Note: the PDK is modified. The flow below ran on IHP SG13G2 with a modified .lib file, in which the cells' delays, pin capacitances and power were randomly rescaled. The results are therefore not those of the original IHP SG13G2. The other PDK files (.lef, .gds, wire RC) are unchanged.

[src/rtl/gate_test_sequencer.sv]
// Steps a 2-input gate through minterms 00..11, holding each for SETTLE+1 cycles, and compares s_in with a latched truth table.
// done rises 4*(SETTLE+1) cycles after an accepted start; start is ignored while busy, and there is no other backpressure.
module gate_test_sequencer #(
  parameter int SETTLE = 1
) (
  input  logic       clk,
  input  logic       rst_n,
  input  logic       start,
  input  logic [3:0] expected,
  input  logic       s_in,
  output logic       x,
  output logic       y,
  output logic       busy,
  output logic       done,
  output logic       pass,
  output logic [2:0] err_count,
  output logic [3:0] fail_mask
);

  typedef enum logic [1:0] {
    ST_IDLE   = 2'd0,
    ST_SETTLE = 2'd1,
    ST_CHECK  = 2'd2,
    ST_DONE   = 2'd3
  } state_t;

  localparam logic [3:0] CNT_LAST = 4'(SETTLE - 1);

  state_t     state_q, state_d;
  logic [1:0] m_q, m_d;
  logic [3:0] cnt_q, cnt_d;
  logic [1:0] xy_q, xy_d;
  logic [3:0] exp_q, exp_d;
  logic [2:0] err_q, err_d;
  logic [3:0] fail_q, fail_d;

  always_ff @(posedge clk or negedge rst_n) begin
    if (!rst_n) begin
      state_q <= ST_IDLE;
      m_q     <= '0;
      cnt_q   <= '0;
      xy_q    <= '0;
      exp_q   <= '0;
      err_q   <= '0;
      fail_q  <= '0;
    end else begin
      state_q <= state_d;
      m_q     <= m_d;
      cnt_q   <= cnt_d;
      xy_q    <= xy_d;
      exp_q   <= exp_d;
      err_q   <= err_d;
      fail_q  <= fail_d;
    end
  end

  always_comb begin
    state_d = state_q;
    m_d     = m_q;
    cnt_d   = cnt_q;
    xy_d    = xy_q;
    exp_d   = exp_q;
    err_d   = err_q;
    fail_d  = fail_q;

    case (state_q)
      ST_IDLE, ST_DONE: begin
        // Results of the previous run stay visible until a new run is accepted.
        if (start) begin
          m_d     = '0;
          cnt_d   = '0;
          xy_d    = '0;
          exp_d   = expected;
          err_d   = '0;
          fail_d  = '0;
          state_d = ST_SETTLE;
        end
      end
      ST_SETTLE: begin
        cnt_d = cnt_q + 4'd1;
        if (cnt_q == CNT_LAST) begin
          state_d = ST_CHECK;
        end
      end
      ST_CHECK: begin
        if (s_in != exp_q[m_q]) begin
          err_d        = err_q + 3'd1;
          fail_d[m_q]  = 1'b1;
        end
        // The last minterm leaves {x,y} at 11 while results are held.
        if (m_q == 2'd3) begin
          state_d = ST_DONE;
        end else begin
          m_d     = m_q + 2'd1;
          xy_d    = m_q + 2'd1;
          cnt_d   = '0;
          state_d = ST_SETTLE;
        end
      end
      default: begin
        state_d = ST_IDLE;
      end
    endcase
  end

  assign x         = xy_q[1];
  assign y         = xy_q[0];
  assign busy      = (state_q == ST_SETTLE) || (state_q == ST_CHECK);
  assign done      = (state_q == ST_DONE);
  assign pass      = done && (err_q == 3'd0);
  assign err_count = err_q;
  assign fail_mask = fail_q;

endmodule

[config.mk]
export PLATFORM = ihp-sg13g2
export DESIGN_NAME = gate_test_sequencer
export DESIGN_NICKNAME = d
export VERILOG_FILES = /design/src/rtl/gate_test_sequencer.sv
export SDC_FILE = /design/constraint.sdc
export NUM_CORES = 1
export LEC_CHECK = 0
export ABC_CLOCK_PERIOD_IN_PS = 1120
export BUFFER_PORTS_ARGS = -buffer_cell sg13g2_buf_2
export CAP_MARGIN = 20
export CORE_UTILIZATION = 45
export CTS_CLUSTER_SIZE = 4
export DETAILED_ROUTE_END_ITERATION = 10
export GPL_ROUTABILITY_DRIVEN = 0
export LIB_FILES = /design/modified/sg13g2_stdcell_typ_1p20V_25C.lib
export PLACE_DENSITY = 0.68
export SLEW_MARGIN = 10
export SYNTH_ARGS = -nofsm -noshare
export SYNTH_HDL_FRONTEND = slang
export SYNTH_SLANG_ARGS = --single-unit
[constraint.sdc]
create_clock -name clk -period 1.12 [get_ports clk]
set_input_delay 0.224 -clock clk [delete_from_list [all_inputs] [get_ports clk]]
set_output_delay 0.224 -clock clk [all_outputs]
set_load 0.01 [all_outputs]
[ihp-sg13g2_excerpts/config.mk]
# Excerpt of ihp-sg13g2/config.mk
# A value set with ?= is a default, which the design's own settings replace.
export DONT_USE_CELLS += \
sg13g2_lgcp_1 \
sg13g2_sighold \
sg13g2_slgcp_1 \
sg13g2_dfrbp_2
export IO_PLACER_V ?= Metal2
export IO_PLACER_H ?= Metal3
export MIN_ROUTING_LAYER    ?= Metal2
export MAX_ROUTING_LAYER    ?= Metal5
[ihp-sg13g2_excerpts/tech.lef]
# Excerpt of ihp-sg13g2/lef/sg13g2_tech.lef
LAYER Metal1
  TYPE ROUTING ;
  DIRECTION HORIZONTAL ;
  PITCH 0.42 ;
  WIDTH 0.16 ;
END Metal1
LAYER Metal2
  TYPE ROUTING ;
  DIRECTION VERTICAL ;
  PITCH 0.48 ;
  WIDTH 0.20 ;
END Metal2
LAYER Metal3
  TYPE ROUTING ;
  DIRECTION HORIZONTAL ;
  PITCH 0.42 ;
  WIDTH 0.20 ;
END Metal3
LAYER Metal4
  TYPE ROUTING ;
  DIRECTION VERTICAL ;
  PITCH 0.48 ;
  WIDTH 0.20 ;
END Metal4
LAYER Metal5
  TYPE ROUTING ;
  DIRECTION HORIZONTAL ;
  PITCH 0.42 ;
  WIDTH 0.20 ;
END Metal5
# Excerpt of ihp-sg13g2/lef/sg13g2_stdcell.lef
SITE CoreSite
  CLASS CORE ;
  SIZE 0.48 BY 3.78 ;
END CoreSite
[ihp-sg13g2_excerpts/setRC.tcl]
# Excerpt of ihp-sg13g2/setRC.tcl
# Resistance in kohm and capacitance in pF, per um of wire. Final timing uses extracted values instead.
set_layer_rc -layer Metal2 -resistance 2.53519E-03 -capacitance 1.69121E-04
set_layer_rc -layer Metal3 -resistance 1.54329E-03 -capacitance 1.82832E-04
set_layer_rc -layer Metal4 -resistance 6.31424E-04 -capacitance 1.66454E-04
set_layer_rc -layer Metal5 -resistance 6.84051E-04 -capacitance 8.57431E-05
set_wire_rc -signal -resistance 2.07259E-03 -capacitance 1.73072E-04
set_wire_rc -clock -resistance 2.48603E-03 -capacitance 1.44812E-04
[ihp-sg13g2_excerpts/modified/cells.lib]
/* modified .lib: these are not the original PDK's values */
/* Excerpt of the modified library that the flow read. Cells: for some kinds of gate, the type with
   the most instances after synthesis (run 1). Some cells of the worst setup path after layout (run
   1) are included. Delay tables are given for some arcs of that path, cut to the rows and columns
   near its slews and loads. Where several tables fit an arc's edges, the slowest sets its delay;
   tables that set no delay on this path are left out. The other tables are samples, cut to their
   first index points. Everything else is left out. */
/* /design/modified/sg13g2_stdcell_typ_1p20V_25C.lib (modified) */
library (sg13g2_stdcell_typ_1p20V_25C) {
  delay_model : table_lookup;
  capacitive_load_unit (1,pf);
  leakage_power_unit : "1pW";
  time_unit : "1ns";
  voltage_unit : "1V";
  nom_voltage : 1.2;
  power_lut_template (POWER_7x7ds1) {
    variable_1 : input_transition_time;
    variable_2 : total_output_net_capacitance;
  }
  lu_table_template (TIMING_DELAY_7x7ds1) {
    variable_1 : input_net_transition;
    variable_2 : total_output_net_capacitance;
  }
  power_lut_template (passive_POWER_7x1ds1) {
    variable_1 : input_transition_time;
  }
  cell (sg13g2_a21oi_1) {
    area : 9.072;
    cell_leakage_power : 186.598;
    pin (Y) {
      direction : "output";
      function : "!((A1*A2)+B1)";
      max_capacitance : 0.3;
      timing () {
        related_pin : "A1";
        timing_sense : negative_unate;
        timing_type : combinational;
        cell_rise (TIMING_DELAY_7x7ds1) {
          index_1 ("0.0186, 0.0966");
          index_2 ("0.001, 0.0234, 0.039");
          values ( \
            "0.0426883, 0.16262, 0.24455", \
            "0.0661095, 0.192157, 0.274473" \
          );
        }
      }
      internal_power () {
        related_pin : "B1";
        rise_power (POWER_7x7ds1) {
          index_1 ("0.0186, 0.0966, 0.174");
          index_2 ("0.001, 0.0234, 0.039");
          values ( \
            "0.00235911, 0.00282981, 0.00278639", \
            "0.00229658, 0.00256801, 0.00261854", \
            "0.00245858, 0.00248748, 0.00255008" \
          );
        }
      }
    }
    pin (A1) {
      direction : "input";
      capacitance : 0.00262211;
    }
    pin (A2) {
      direction : "input";
      capacitance : 0.00265306;
    }
    pin (B1) {
      direction : "input";
      capacitance : 0.00250411;
    }
  }
  cell (sg13g2_and2_1) {
    area : 9.072;
    cell_leakage_power : 155.499;
    pin (X) {
      direction : "output";
      function : "(A*B)";
      max_capacitance : 0.3;
      timing () {
        related_pin : "A";
        timing_sense : positive_unate;
        timing_type : combinational;
        cell_rise (TIMING_DELAY_7x7ds1) {
          index_1 ("0.0186, 0.0966, 0.174");
          index_2 ("0.001, 0.0234, 0.039");
          values ( \
            "0.0576788, 0.117521, 0.155543", \
            "0.0856839, 0.146373, 0.184329", \
            "0.104062, 0.16547, 0.203622" \
          );
        }
      }
    }
    pin (A) {
      direction : "input";
      capacitance : 0.00261884;
    }
    pin (B) {
      direction : "input";
      capacitance : 0.0026122;
    }
  }
  cell (sg13g2_buf_8) {
    area : 23.5872;
    cell_leakage_power : 1426.94;
    pin (X) {
      direction : "output";
      function : "A";
      max_capacitance : 2.4;
      timing () {
        related_pin : "A";
        timing_sense : positive_unate;
        timing_type : combinational;
        cell_rise (TIMING_DELAY_7x7ds1) {
          index_1 ("0.0186, 0.0966");
          index_2 ("0.001, 0.1872");
          values ( \
            "0.0413441, 0.0952461", \
            "0.0693221, 0.124094" \
          );
        }
      }
    }
    pin (A) {
      direction : "input";
      capacitance : 0.00728091;
    }
  }
  cell (sg13g2_dfrbpq_1) {
    area : 48.9888;
    cell_leakage_power : 791.3;
    pin (Q) {
      direction : "output";
      function : "IQ";
      max_capacitance : 0.3;
      timing () {
        related_pin : "CLK";
        timing_sense : non_unate;
        timing_type : rising_edge;
        cell_rise (TIMING_DELAY_7x7ds1) {
          index_1 ("0.0186, 0.0966");
          index_2 ("0.0234, 0.039, 0.0648");
          values ( \
            "0.141796, 0.169518, 0.215515", \
            "0.166209, 0.194006, 0.239773" \
          );
        }
      }
    }
    pin (CLK) {
      direction : "input";
      capacitance : 0.00252041;
      internal_power () {
        rise_power (passive_POWER_7x1ds1) {
          index_1 ("0.0186, 0.0966");
          values ( \
            "0.0132562, 0.0127926" \
          );
        }
      }
    }
    pin (D) {
      direction : "input";
      capacitance : 0.00129185;
    }
    pin (RESET_B) {
      direction : "input";
      capacitance : 0.00462886;
    }
    ff (IQ,IQN) {
      clear : "RESET_B'";
      clocked_on : "CLK";
      next_state : "D";
    }
  }
  cell (sg13g2_inv_1) {
    area : 5.4432;
    cell_leakage_power : 87.5744;
    pin (Y) {
      direction : "output";
      function : "!(A)";
      max_capacitance : 0.3;
      timing () {
        related_pin : "A";
        timing_sense : negative_unate;
        timing_type : combinational;
        cell_rise (TIMING_DELAY_7x7ds1) {
          index_1 ("0.0186, 0.0966");
          index_2 ("0.001, 0.0234, 0.039");
          values ( \
            "0.0213873, 0.0882928, 0.133262", \
            "0.0414267, 0.132474, 0.179236" \
          );
        }
      }
    }
    pin (A) {
      direction : "input";
      capacitance : 0.00246601;
    }
  }
  cell (sg13g2_mux2_1) {
    area : 18.144;
    cell_leakage_power : 468.044;
    pin (X) {
      direction : "output";
      function : "(!S*A0)+(S*A1)";
      max_capacitance : 0.3;
      timing () {
        related_pin : "A0";
        timing_sense : positive_unate;
        timing_type : combinational;
        cell_fall (TIMING_DELAY_7x7ds1) {
          index_1 ("0.0186, 0.0966");
          index_2 ("0.001, 0.0234");
          values ( \
            "0.0981573, 0.173332", \
            "0.130071, 0.206347" \
          );
        }
      }
      timing () {
        related_pin : "S";
        timing_sense : negative_unate;
        timing_type : combinational;
        when : "(A0 * !A1)";
        cell_fall (TIMING_DELAY_7x7ds1) {
          index_1 ("0.0186, 0.0966");
          index_2 ("0.001, 0.0234");
          values ( \
            "0.139993, 0.206731", \
            "0.173712, 0.240377" \
          );
        }
      }
      internal_power () {
        related_pin : "S";
        rise_power (POWER_7x7ds1) {
          index_1 ("0.0186, 0.0966");
          index_2 ("0.001, 0.0234");
          values ( \
            "0.0109829, 0.0114434", \
            "0.0108724, 0.0113095" \
          );
        }
      }
    }
    pin (A0) {
      direction : "input";
      capacitance : 0.00197419;
    }
    pin (A1) {
      direction : "input";
      capacitance : 0.00204807;
    }
    pin (S) {
      direction : "input";
      capacitance : 0.00358572;
    }
  }
  cell (sg13g2_nand2_1) {
    area : 7.2576;
    cell_leakage_power : 92.62;
    pin (Y) {
      direction : "output";
      function : "!(A*B)";
      max_capacitance : 0.3;
      timing () {
        related_pin : "B";
        timing_sense : negative_unate;
        timing_type : combinational;
        cell_rise (TIMING_DELAY_7x7ds1) {
          index_1 ("0.0186, 0.0966");
          index_2 ("0.001, 0.0234, 0.039");
          values ( \
            "0.0233016, 0.0794086, 0.117512", \
            "0.0459682, 0.117456, 0.156651" \
          );
        }
      }
    }
    pin (A) {
      direction : "input";
      capacitance : 0.00227988;
    }
    pin (B) {
      direction : "input";
      capacitance : 0.00235271;
    }
  }
  cell (sg13g2_nor2_1) {
    area : 7.2576;
    cell_leakage_power : 93.7036;
    pin (Y) {
      direction : "output";
      function : "!(A+B)";
      max_capacitance : 0.3;
      timing () {
        related_pin : "A";
        timing_sense : negative_unate;
        timing_type : combinational;
        cell_rise (TIMING_DELAY_7x7ds1) {
          index_1 ("0.0186, 0.0966");
          index_2 ("0.001, 0.0234");
          values ( \
            "0.0369142, 0.152167", \
            "0.0577373, 0.179555" \
          );
        }
      }
    }
    pin (A) {
      direction : "input";
      capacitance : 0.00228051;
    }
    pin (B) {
      direction : "input";
      capacitance : 0.00218929;
    }
  }
  cell (sg13g2_o21ai_1) {
    area : 9.072;
    cell_leakage_power : 233.018;
    pin (Y) {
      direction : "output";
      function : "!((A1+A2)*B1)";
      max_capacitance : 0.3;
      timing () {
        related_pin : "A1";
        timing_sense : negative_unate;
        timing_type : combinational;
        cell_rise (TIMING_DELAY_7x7ds1) {
          index_1 ("0.0186, 0.0966");
          index_2 ("0.001, 0.0234");
          values ( \
            "0.0534732, 0.178902", \
            "0.0762786, 0.204826" \
          );
        }
      }
    }
    pin (A1) {
      direction : "input";
      capacitance : 0.00242752;
    }
    pin (A2) {
      direction : "input";
      capacitance : 0.00240523;
    }
    pin (B1) {
      direction : "input";
      capacitance : 0.00231093;
    }
  }
  cell (sg13g2_xnor2_1) {
    area : 14.5152;
    cell_leakage_power : 379.796;
    pin (Y) {
      direction : "output";
      function : "!(A^B)";
      max_capacitance : 0.3;
    }
    pin (A) {
      direction : "input";
      capacitance : 0.0053407;
    }
    pin (B) {
      direction : "input";
      capacitance : 0.00483389;
    }
  }
  cell (sg13g2_xor2_1) {
    area : 14.5152;
    pin (X) {
      direction : "output";
      function : "(A^B)";
      max_capacitance : 0.3;
      timing () {
        related_pin : "B";
        timing_sense : positive_unate;
        timing_type : combinational;
        when : "!A";
        cell_fall (TIMING_DELAY_7x7ds1) {
          index_1 ("0.0186, 0.0966");
          index_2 ("0.001, 0.0234, 0.039");
          values ( \
            "0.0825838, 0.144714, 0.180608", \
            "0.114422, 0.178025, 0.214227" \
          );
        }
      }
    }
    pin (A) {
      direction : "input";
      capacitance : 0.00545801;
    }
    pin (B) {
      direction : "input";
      capacitance : 0.00487883;
    }
  }
}
The following results are with the modified .lib, not the original.
# Cells and area after synthesis (run 1), for the excerpt's cell types
# synth_cells_by_type
cell	count	total_area_um2
dfrbpq_1	19	930.8
nand2_1	10	72.6
a21oi_1	9	81.6
inv_1	9	49.0
mux2_1	8	145.2
nor2_1	7	50.8
xnor2_1	4	58.1
xor2_1	4	58.1
o21ai_1	4	36.3
and2_1	2	18.1
buf_8	1	23.6
other types (11)	23	243.0
total	100	1767.1

# Cell delays on the worst setup path of the routed design (run 1)
# With extracted wires. A load is pins plus wire; the timer also models wire resistance, so a delay can differ from the table's value at that load.
# layout_launch
kind	reg-to-reg
launch_clk_at_ns	0.1331
# layout_path_arcs
cell	pins	edge_in_out	input_wire_delay_ns	input_transition_ns	fanout	output_load_pF	cell_delay_ns
dfrbpq_1	CLK -> Q	rise -> rise	0.0000	0.0410	8	0.0299	0.1602
mux2_1	S -> X	rise -> fall	0.0003	0.0813	1	0.0056	0.1808
xor2_1	B -> X	fall -> fall	0.0000	0.0417	3	0.0107	0.1190
mux2_1	A0 -> X	fall -> fall	0.0001	0.0827	5	0.0170	0.1788
nand2_1	B -> Y	fall -> rise	0.0001	0.0776	1	0.0060	0.0556
mux2_1	S -> X	rise -> fall	0.0001	0.0417	1	0.0016	0.1518
# layout_path_end
arrival_ns	0.9799
required_ns	1.1794
setup_slack_ns	0.1994

The following results are with the modified .lib, not the original.
==> results of run 1 <==
layout by cell type, fill, tap and decap left out:
cell type,synthesis,final
nor4_1,1,1
inv_1,9,10
nor3_1,5,5
nand3_1,2,2
mux2_1,8,8
nand2_1,10,10
o21ai_1,4,4
nand2b_1,2,2
xor2_1,4,4
nor2_2,1,1
buf_2,0,24
a221oi_1,2,2
a21o_1,3,3
and2_1,2,2
xnor2_1,4,4
a22oi_1,3,3
buf_1,1,5
dfrbpq_1,19,19
nor2b_1,2,2
nor2_1,7,7
a21oi_1,9,9
kinds of logic (layout without fill, tap and decap cells):
kind of cell              after synthesis  in the layout
and+or+nand+nor                        32             32
muxes                                   8              8
buffers and inverters                  12             39
DFF                                    19             19
AOI/OAI and AO/OA                      21             21
xor gates and xnor gates                8              8
per-layer routing:
layer	up-vias	GRT usage, %	wire [um]
Metal5	-	0	0
Metal4	0	0	78
Metal3	16	7.70	1290
Metal2	335	12.8	1560
Metal1	408	-	-
tightest hold or removal path: stages (launching register included):
cell      delay (ps)
dfrbpq_1         120
a21oi_1           40
nor2_1            30
state kept, by name (all words and copies together) (netlist names):
register and cells:
exp_q 4, cnt_q 4, err_count 3, fail_mask 4
xy_q 2, state_q 2
through the flow:
stage | hold slack (ps) | instance area, um^2
5_1_grt | 223 | 1980
3_5_place_dp | 198 | 1930
4_1_cts | 206 | 1980
2_1_floorplan | 179 | 1770
3_3_place_gp | 190 | 1930
6_report | 207 | 1980
power by group through the flow:
stage          Combinational (mW)  Sequential (mW)  Clock (mW)
2_1_floorplan               0.684             1.63           0
3_3_place_gp                0.898             1.66           0
3_5_place_dp                0.905             1.67           0
4_1_cts                     0.911             1.66       0.284
5_1_grt                     0.999             1.69       0.315
6_report                    0.901             1.65       0.275
cell usage after synthesis:
master / n / area [um^2]
dfrbpq_1: 19 / 931
nand2_1: 10 / 72.6
a21oi_1: 9 / 81.6
inv_1: 9 / 49.0
mux2_1: 8 / 145
nor2_1: 7 / 50.8
nor3_1: 5 / 45.4
o21ai_1: 4 / 36.3
xnor2_1: 4 / 58.1
xor2_1: 4 / 58.1
a21o_1: 3 / 38.1
a22oi_1: 3 / 32.5
a221oi_1: 2 / 29.0
and2_1: 2 / 18.1
nand2b_1: 2 / 18.1
nand3_1: 2 / 18.1
nor2b_1: 2 / 18.1
buf_1: 1 / 7.26
buf_4: 1 / 14.5
buf_8: 1 / 23.6
nor2_2: 1 / 10.9
nor4_1: 1 / 10.9
cell type report:
cell class,instances,area share [%]
timing repair buffer,24,10.5
multi-input combinational,69,37.5
sequential,19,47.0
clock buffer,5,2.29
clock inverter,1,0.275
inverter,9,2.47
how the worst min path moves through the flow:
stage | startpoint | to | slack (ps) | depth (start not counted)
2_1_floorplan | cnt_q[0] | cnt_q[0] | 180 | 2
3_3_place_gp | fail_mask[3] | fail_mask[3] | 190 | 2
5_1_grt | rst_n | fail_mask[2] | 220 | 1
3_5_place_dp | fail_mask[3] | fail_mask[3] | 200 | 2
6_report | cnt_q[0] | cnt_q[0] | 210 | 2
4_1_cts | fail_mask[3] | fail_mask[3] | 210 | 2
==> impl_metrics.toml, run 1 <==
[power_and_ir_drop]
power.density_mw_per_mm2 = 1430
clkPwrFrac_pct = 9.7
totalPowerFinal_mw = 2.83
vdd_drop_max_mv = 10.2
pwr-share-comb_pct = 31.9
p_switching_uw = 624
power_frac_seq_pct = 58.4
power_leakage_nw = 260
p_int_mw = 2.21
switching_share_pct = 22.0

[timing]
setup_viol = 0
finalHoldViolCount = 0
slew_viol_final = 0
drv_fanout = 0
period_share_pct = 82.2
finalSetupTns_ps = 0
timing.final.ws_setup_ps = 199
fin_skew_ps = 2.10
fmax_mhz = 1090
rsz0062_at_grt = "false"
slew_headroom_pct = 90.7
min_period_ps = 921
worst_pin_slew_ps = 233

[layout]
final_util_pct = 52.5
syn_to_final_growth_pct = 12.1
fin_cells = 127
multiInputGateArea_um2 = 742
nFillCells = 229
drive_gt1_share_pct = 19.7
diodes = 0
regArea_um2 = 931
nets = 136

[die]
die_w_um = 97.7
core_area_mm2 = 0.00377
die_h_um = 97.7
well_tap_count = 0
io_pins = 20
start_util_pct = 46.8
die_area_mm2 = 0.00954
row_count = 16

[placed_design]
dp_hpwl_um = 2240
placed_cells = 121
port_buffers = 19
pre_cts_ws_ps = 215

[critical_path]
crit_fanout = 8
cp-start-kind = "register"
critPathLaunch = "xy_q[1]"
critical_path_arrival_ps = 980
reg2reg_depth = 5
crit_family = "multiplexers"
critPathKind = "reg2reg"
setup.worst_path.end = "err_count[0]"
r2r-end = "err_count[0]"
crit_chain = "mux2_1, xor2_1, mux2_1, nand2_1, mux2_1"
cp-end-kind = "register"
path_common_cell = "mux2_1"
r2r_slack_ps = 200
cp.required_ps = 1180
critical-path-max-stage-delay_ps = 180
r2r-start = "xy_q[1]"
crit_cells = 5
crit_buf_inv = 0
crit_slowest_cell = "mux2_1"

[synthesis]
ys_ff_latch = 19
synth_seq_area_share_pct = 52.7
yosys_warnings = 1
synth_xor_area_share_pct = 6.57
synth_nets = 108
synth_compound_area_share_pct = 12.3
synth_simple_gate_area_share_pct = 14.9
syn-mean-instance-area_um2 = 17.7
synth_mux_area_share_pct = 8.21
synth_area_mm2 = 0.00177
synth_cell_type_count = 22
synth_comb_area_leader = "simple AND/OR/NAND/NOR gates"
synth_cells = 100

[global_routing]
grt_pass1_wl_um = 5060
grt_max_degree = 9
grt.overflow.total = 0
grt_use_total_pct = 4.97
antenna_found_initial = 0
grt_pass1_vias = 839

[flow_run]
max_cap_violations = 0

[route]
first_iter_violations = 47
antenna_left = 0
viasPerCell = 5.98
drt-total-wl_um = 2930
first_pass_iters = 4
vias = 759
wl_per_cell_um = 23.0
drc = 0

[clocking]
clkTransAtPathRegs_ps = 40
clk_latency_ps = 130
clock-sinks = 19
postCtsSetupBuffers = 0
cts-root-buf = "buf_2"
postCtsHoldBufs = 0
cts_buffers = 5
cts_resized = 0
clk_path_buf_depth = 2
h-tree-depth = 2
cts_tree = "done"

[hold_path]
hp-class = "reg2reg"

[status]
status = "finished clean"
No activity file was read; power rests on OpenSTA's default activity.
==> run 2: changes to the inputs <==
Settings changed: ABC_CLOCK_PERIOD_IN_PS 1120 to 870.
Clock period 1.12 ns to 0.87 ns, I/O delays scaled along.
The following results are with the modified .lib, not the original.
==> run 2 against run 1 <==
Via count increased by 4.2%. Global-route usage about the same. Critical path depth unchanged. Register-to-register slack got worse by 150 ps. Critical endpoint unchanged. Critical path type unchanged. Power increased by 33%.
==> impl_metrics.toml, run 2 (synthesis results as in run 1) <==
[hold_path]
hp-class = "in2async"

[layout]
final_common_cell = "buf_2"
layout_common_cells = "buf_2, dfrbpq_1, buf_1"
nets = 144
syn_to_final_growth_pct = 16.0
drive_gt1_share_pct = 22.2
diodes = 0
final_util_pct = 54.3

[critical_path]
cp-end-kind = "register"
path_common_cell = "mux2_1"
critPathKind = "reg2reg"
crit_chain = "mux2_1, xor2_1, mux2_1, nand2_1, mux2_1"
cp.required_ps = 920
r2r-end = "err_count[0]"
crit_buf_inv = 0
r2r_slack_ps = 50
crit_family = "multiplexers"
critical-path-max-stage-delay_ps = 170
crit_fanout = 7
reg2reg_depth = 5
r2r-start = "xy_q[1]"
cp-start-kind = "register"
crit_slowest_cell = "mux2_1"
critical_path_arrival_ps = 870

[die]
well_tap_count = 0
io_pins = 20
die_w_um = 97.7
die_h_um = 97.7
start_util_pct = 46.8
row_count = 16
die_area_mm2 = 0.00954
core_area_mm2 = 0.00377

[clocking]
cts_tree = "done"
clk_path_buf_depth = 2
clk_latency_ps = 130
cts_buffers = 5
postCtsHoldBufs = 0
h-tree-depth = 2
cts-root-buf = "buf_2"
clkTransAtPathRegs_ps = 40
clock-sinks = 19

[route]
viasPerCell = 5.86
first_pass_iters = 4
first_iter_violations = 54
antenna_left = 0
wl_per_cell_um = 21.9
drc = 0
vias = 791
drt-total-wl_um = 2960

[timing]
finalSetupTns_ps = 0
finalHoldViolCount = 0
slew_headroom_pct = 92.6
slew_viol_final = 0
period_share_pct = 94.1
timing.final.ws_setup_ps = 51.3
worst_pin_slew_ps = 184
setup_viol = 0
fmax_mhz = 1220
fin_skew_ps = 5.97
drv_fanout = 0
rsz0062_at_grt = "false"
timing.hold.ws_ps = 199
min_period_ps = 819

[global_routing]
grt_max_degree = 9
grt_pass1_vias = 863
grt_use_total_pct = 4.96
grt.overflow.total = 0
grt_pass1_wl_um = 5060
antenna_found_initial = 0

[placed_design]
dp_hpwl_um = 2270
pre_cts_ws_ps = 20.7
port_buffers = 19

[power_and_ir_drop]
power_leakage_nw = 249
vdd_drop_max_mv = 27.2
totalPowerFinal_mw = 3.76
power.density_mw_per_mm2 = 1840

[flow_run]
max_cap_violations = 0

[status]
status = "finished clean"
-- run 2: changes by cell type in the layout (fill, tap and decap cells not counted) --
cell	delta
buf_1	+6
buf_2	+2
dfrbpq_1	-1
dfrbpq_2	+1
inv_1	-1
inv_2	+1
nor2_1	-1
nor2_2	+1
-- run 2: repair_timing --
action | CTS | global route
setup endpoints to repair | 0 | 5
setup buffers | 0 | 1
gates resized for setup | 0 | 4
-- run 2: cell type report --
type,count,area (um^2)
inverter,9,50.8
timing repair buffer,32,270
fill,226,1720
clock buffer,5,45.4
clock inverter,1,5.44
multi-input combinational,69,746
sequential,19,933
-- run 2: how the worst max path moves through the flow --
| stage | from | to | slack (ps) | cells after the start |
|---|---|---|---|---|
| global placement | xy_q[1] | err_count[0] | 70 | 5 |
| finish | xy_q[1] | err_count[0] | 50 | 5 |
| CTS | state_q[0] | pass | 10 | 5 |
| detailed placement | xy_q[1] | err_count[0] | 20 | 5 |
| global route | state_q[1] | pass | 4 | 5 |
| floorplan | state_q[0] | cnt_q[3] | 10 | 6 |
-- run 2: stage by stage --
step,cell area (um^2),std cells
2_1_floorplan,1770,100
3_3_place_gp,1980,128
3_5_place_dp,1980,128
4_1_cts,2030,134
5_1_grt,2050,135
6_report,2050,135
-- run 2: per-layer routing --
layer	vias up	GRT usage [%]	wire length (um)
Metal1	425	-	-
Metal2	364	12.2	1560
Metal3	2	8.16	1390
Metal4	0	0	4
Metal5	-	0	0
-- run 2: report_power, final --
part,internal (mW),switching (mW),total [mW]
registers,1.96,0.141,2.10
logic,0.809,0.506,1.32
clock network,0.177,0.169,0.345
==> run 3: changes to the inputs <==
Settings changed: ABC_AREA from default to 1.
The following results are with the modified .lib, not the original.
==> run 3 against run 2 <==
Area after synthesis rose by 1.3%. Maximum frequency rose by 6.8%. Hold slack got worse by 9.0 ps. Sequential power barely moved. Wire length fell by 0.14%. Clock power rose by 2%. Utilization fell by 0.87 points. Via count rose by 3.3%. First-iteration DRC count fell by 30%. Power fell by 5.8%. Worst setup slack improved by 52 ps. Critical path type unchanged. Critical endpoint is now err_count[2]. Largest cell class unchanged.
==> impl_metrics.toml, run 3 <==
[status]
status = "finished clean"

[route]
wl_per_cell_um = 20.5
antenna_left = 0
drc = 0
viasPerCell = 5.67
first_pass_iters = 4
first_iter_violations = 38
drt-total-wl_um = 2960
vias = 817

[synthesis]
synth_seq_area_share_pct = 52.0
synth_cell_type_count = 20
synth_nets = 124
synth_xor_area_share_pct = 0.811
synth.most_common_cell = "nand2_1"
synth_comb_area_leader = "simple AND/OR/NAND/NOR gates"
synth_area_leaders = "dfrbpq_1, nand2_1, nand3_1"
yosysTopAreaCell = "dfrbpq_1"
yosys_warnings = 1
synth_mux_area_share_pct = 5.07
synthTopCellsByCount = "nand2_1, dfrbpq_1, nand3_1"
synth.top_cell.area_share_pct = 52.0
syn-mean-instance-area_um2 = 15.4
synth_cells = 116
synth_area_mm2 = 0.00179
synth_ff_type = "dfrbpq_1"
ys_ff_latch = 19
synth_compound_area_share_pct = 6.59
synth_simple_gate_area_share_pct = 28.8

[timing]
slew_viol_final = 0
finalHoldViolCount = 0
period_share_pct = 88.1
min_period_ps = 767
finalSetupTns_ps = 0
rsz0062_at_grt = "false"
timing.final.ws_setup_ps = 103
fmax_mhz = 1300
timing.hold.ws_ps = 190
drv_fanout = 0
setup_viol = 0
worst_pin_slew_ps = 157
fin_skew_ps = 7.47
slew_headroom_pct = 93.7

[critical_path]
cp-start-kind = "register"
critPathKind = "reg2reg"
critical_path_arrival_ps = 820
crit_family = "simple AND/OR/NAND/NOR gates"
critical-path-max-stage-delay_ps = 150
cp-end-kind = "register"
crit_slowest_cell = "dfrbpq_1"
crit_chain = "buf_1, nand3_1, nand2_1, nor2_1, nand2_1, nand3_1, buf_1, nand3_1, nand2_1"
cp.required_ps = 930
crit_fanout = 7
crit_buf_inv = 2

[layout]
layout_common_cells = "buf_2, nand2_1, dfrbpq_1"
drive_gt1_share_pct = 22.2
fin_area_mm2 = 0.00202
diodes = 0
final_common_cell = "buf_2"
nets = 153
syn_to_final_growth_pct = 12.7

[die]
die_h_um = 98.1
die_area_mm2 = 0.00962
well_tap_count = 0
start_util_pct = 47.5
io_pins = 20
core_area_mm2 = 0.00377
die_w_um = 98.1
row_count = 16

[placed_design]
port_buffers = 19
placed_cell_area_mm2 = 0.00197
dp_hpwl_um = 2260
pre_cts_ws_ps = 126

[clocking]
clock-sinks = 19
h-tree-depth = 2
clkTransAtPathRegs_ps = 40
clk_latency_ps = 140
cts_resized = 0
clk_path_buf_depth = 2
cts_buffers = 5
cts_tree = "done"
postCtsSetupBuffers = 0
postCtsHoldBufs = 0
cts-root-buf = "buf_2"

[power_and_ir_drop]
power.density_mw_per_mm2 = 1760
power_leakage_nw = 250
vdd_drop_max_mv = 11.0

[global_routing]
grt_use_total_pct = 5.00
grt_pass1_wl_um = 5030
antenna_found_initial = 0
grt.overflow.total = 0
grt_pass1_vias = 841
grt_max_degree = 9

[hold_path]
hp-class = "in2async"

[flow_run]
max_cap_violations = 0
==> run 3: final timing paths <==
check	slack (ps)	cells after the start	to	startpoint
max	100	9	err_count[2]	xy_q[0]
min	190	1	cnt_q[3]	rst_n
max reg2reg	100	9	err_count[2]	xy_q[0]
min reg2reg	200	2	fail_mask[0]	fail_mask[0]
max in group asynchronous	490	2	fail_mask[0]	rst_n
min in group clk	190	2	exp_q[3]	expected[3]
==> run 3: layout make-up <==
class | count | area [um^2]
clock buffers | 5 | 45.4
clock inverters | 1 | 5.44
fillers | 230 | 1760
inverters | 15 | 88.9
multi-input cells | 80 | 738
flip-flops and latches | 19 | 931
repair buffers | 24 | 209
==> run 3: where the power goes <==
part,internal (mW),switching [mW]
sequential,1.96,0.141
clock,0.177,0.175
combinational,0.603,0.493
==> run 3: kinds of logic after synthesis <==
kind of cell              Yosys count
and+or+nand+nor                    61
xor gates and xnor gates            1
DFF                                19
AOI/OAI and AO/OA                  13
buffers and inverters              17
muxes                               5
==> run 3: per-stage QoR <==
| step | instances | power (mW) | util, % |
|---|---|---|---|
| CTS | 144 | 3.57 | 53.5 |
| finish | 144 | 3.55 | 53.5 |
| detailed placement | 138 | 3.22 | 52.1 |
| global placement | 138 | 3.21 | 52.1 |
| floorplan | 116 | 2.88 | - |
| global route | 144 | 3.77 | 53.5 |
==> run 3: metal layers <==
| metal | up-vias | track usage [%] | routed length [um] |
|---|---|---|---|
| Metal5 | - | 0 | 0 |
| Metal4 | 0 | 0 | 39 |
| Metal1 | 453 | - | - |
| Metal2 | 354 | 12.6 | 1660 |
| Metal3 | 10 | 8.01 | 1260 |
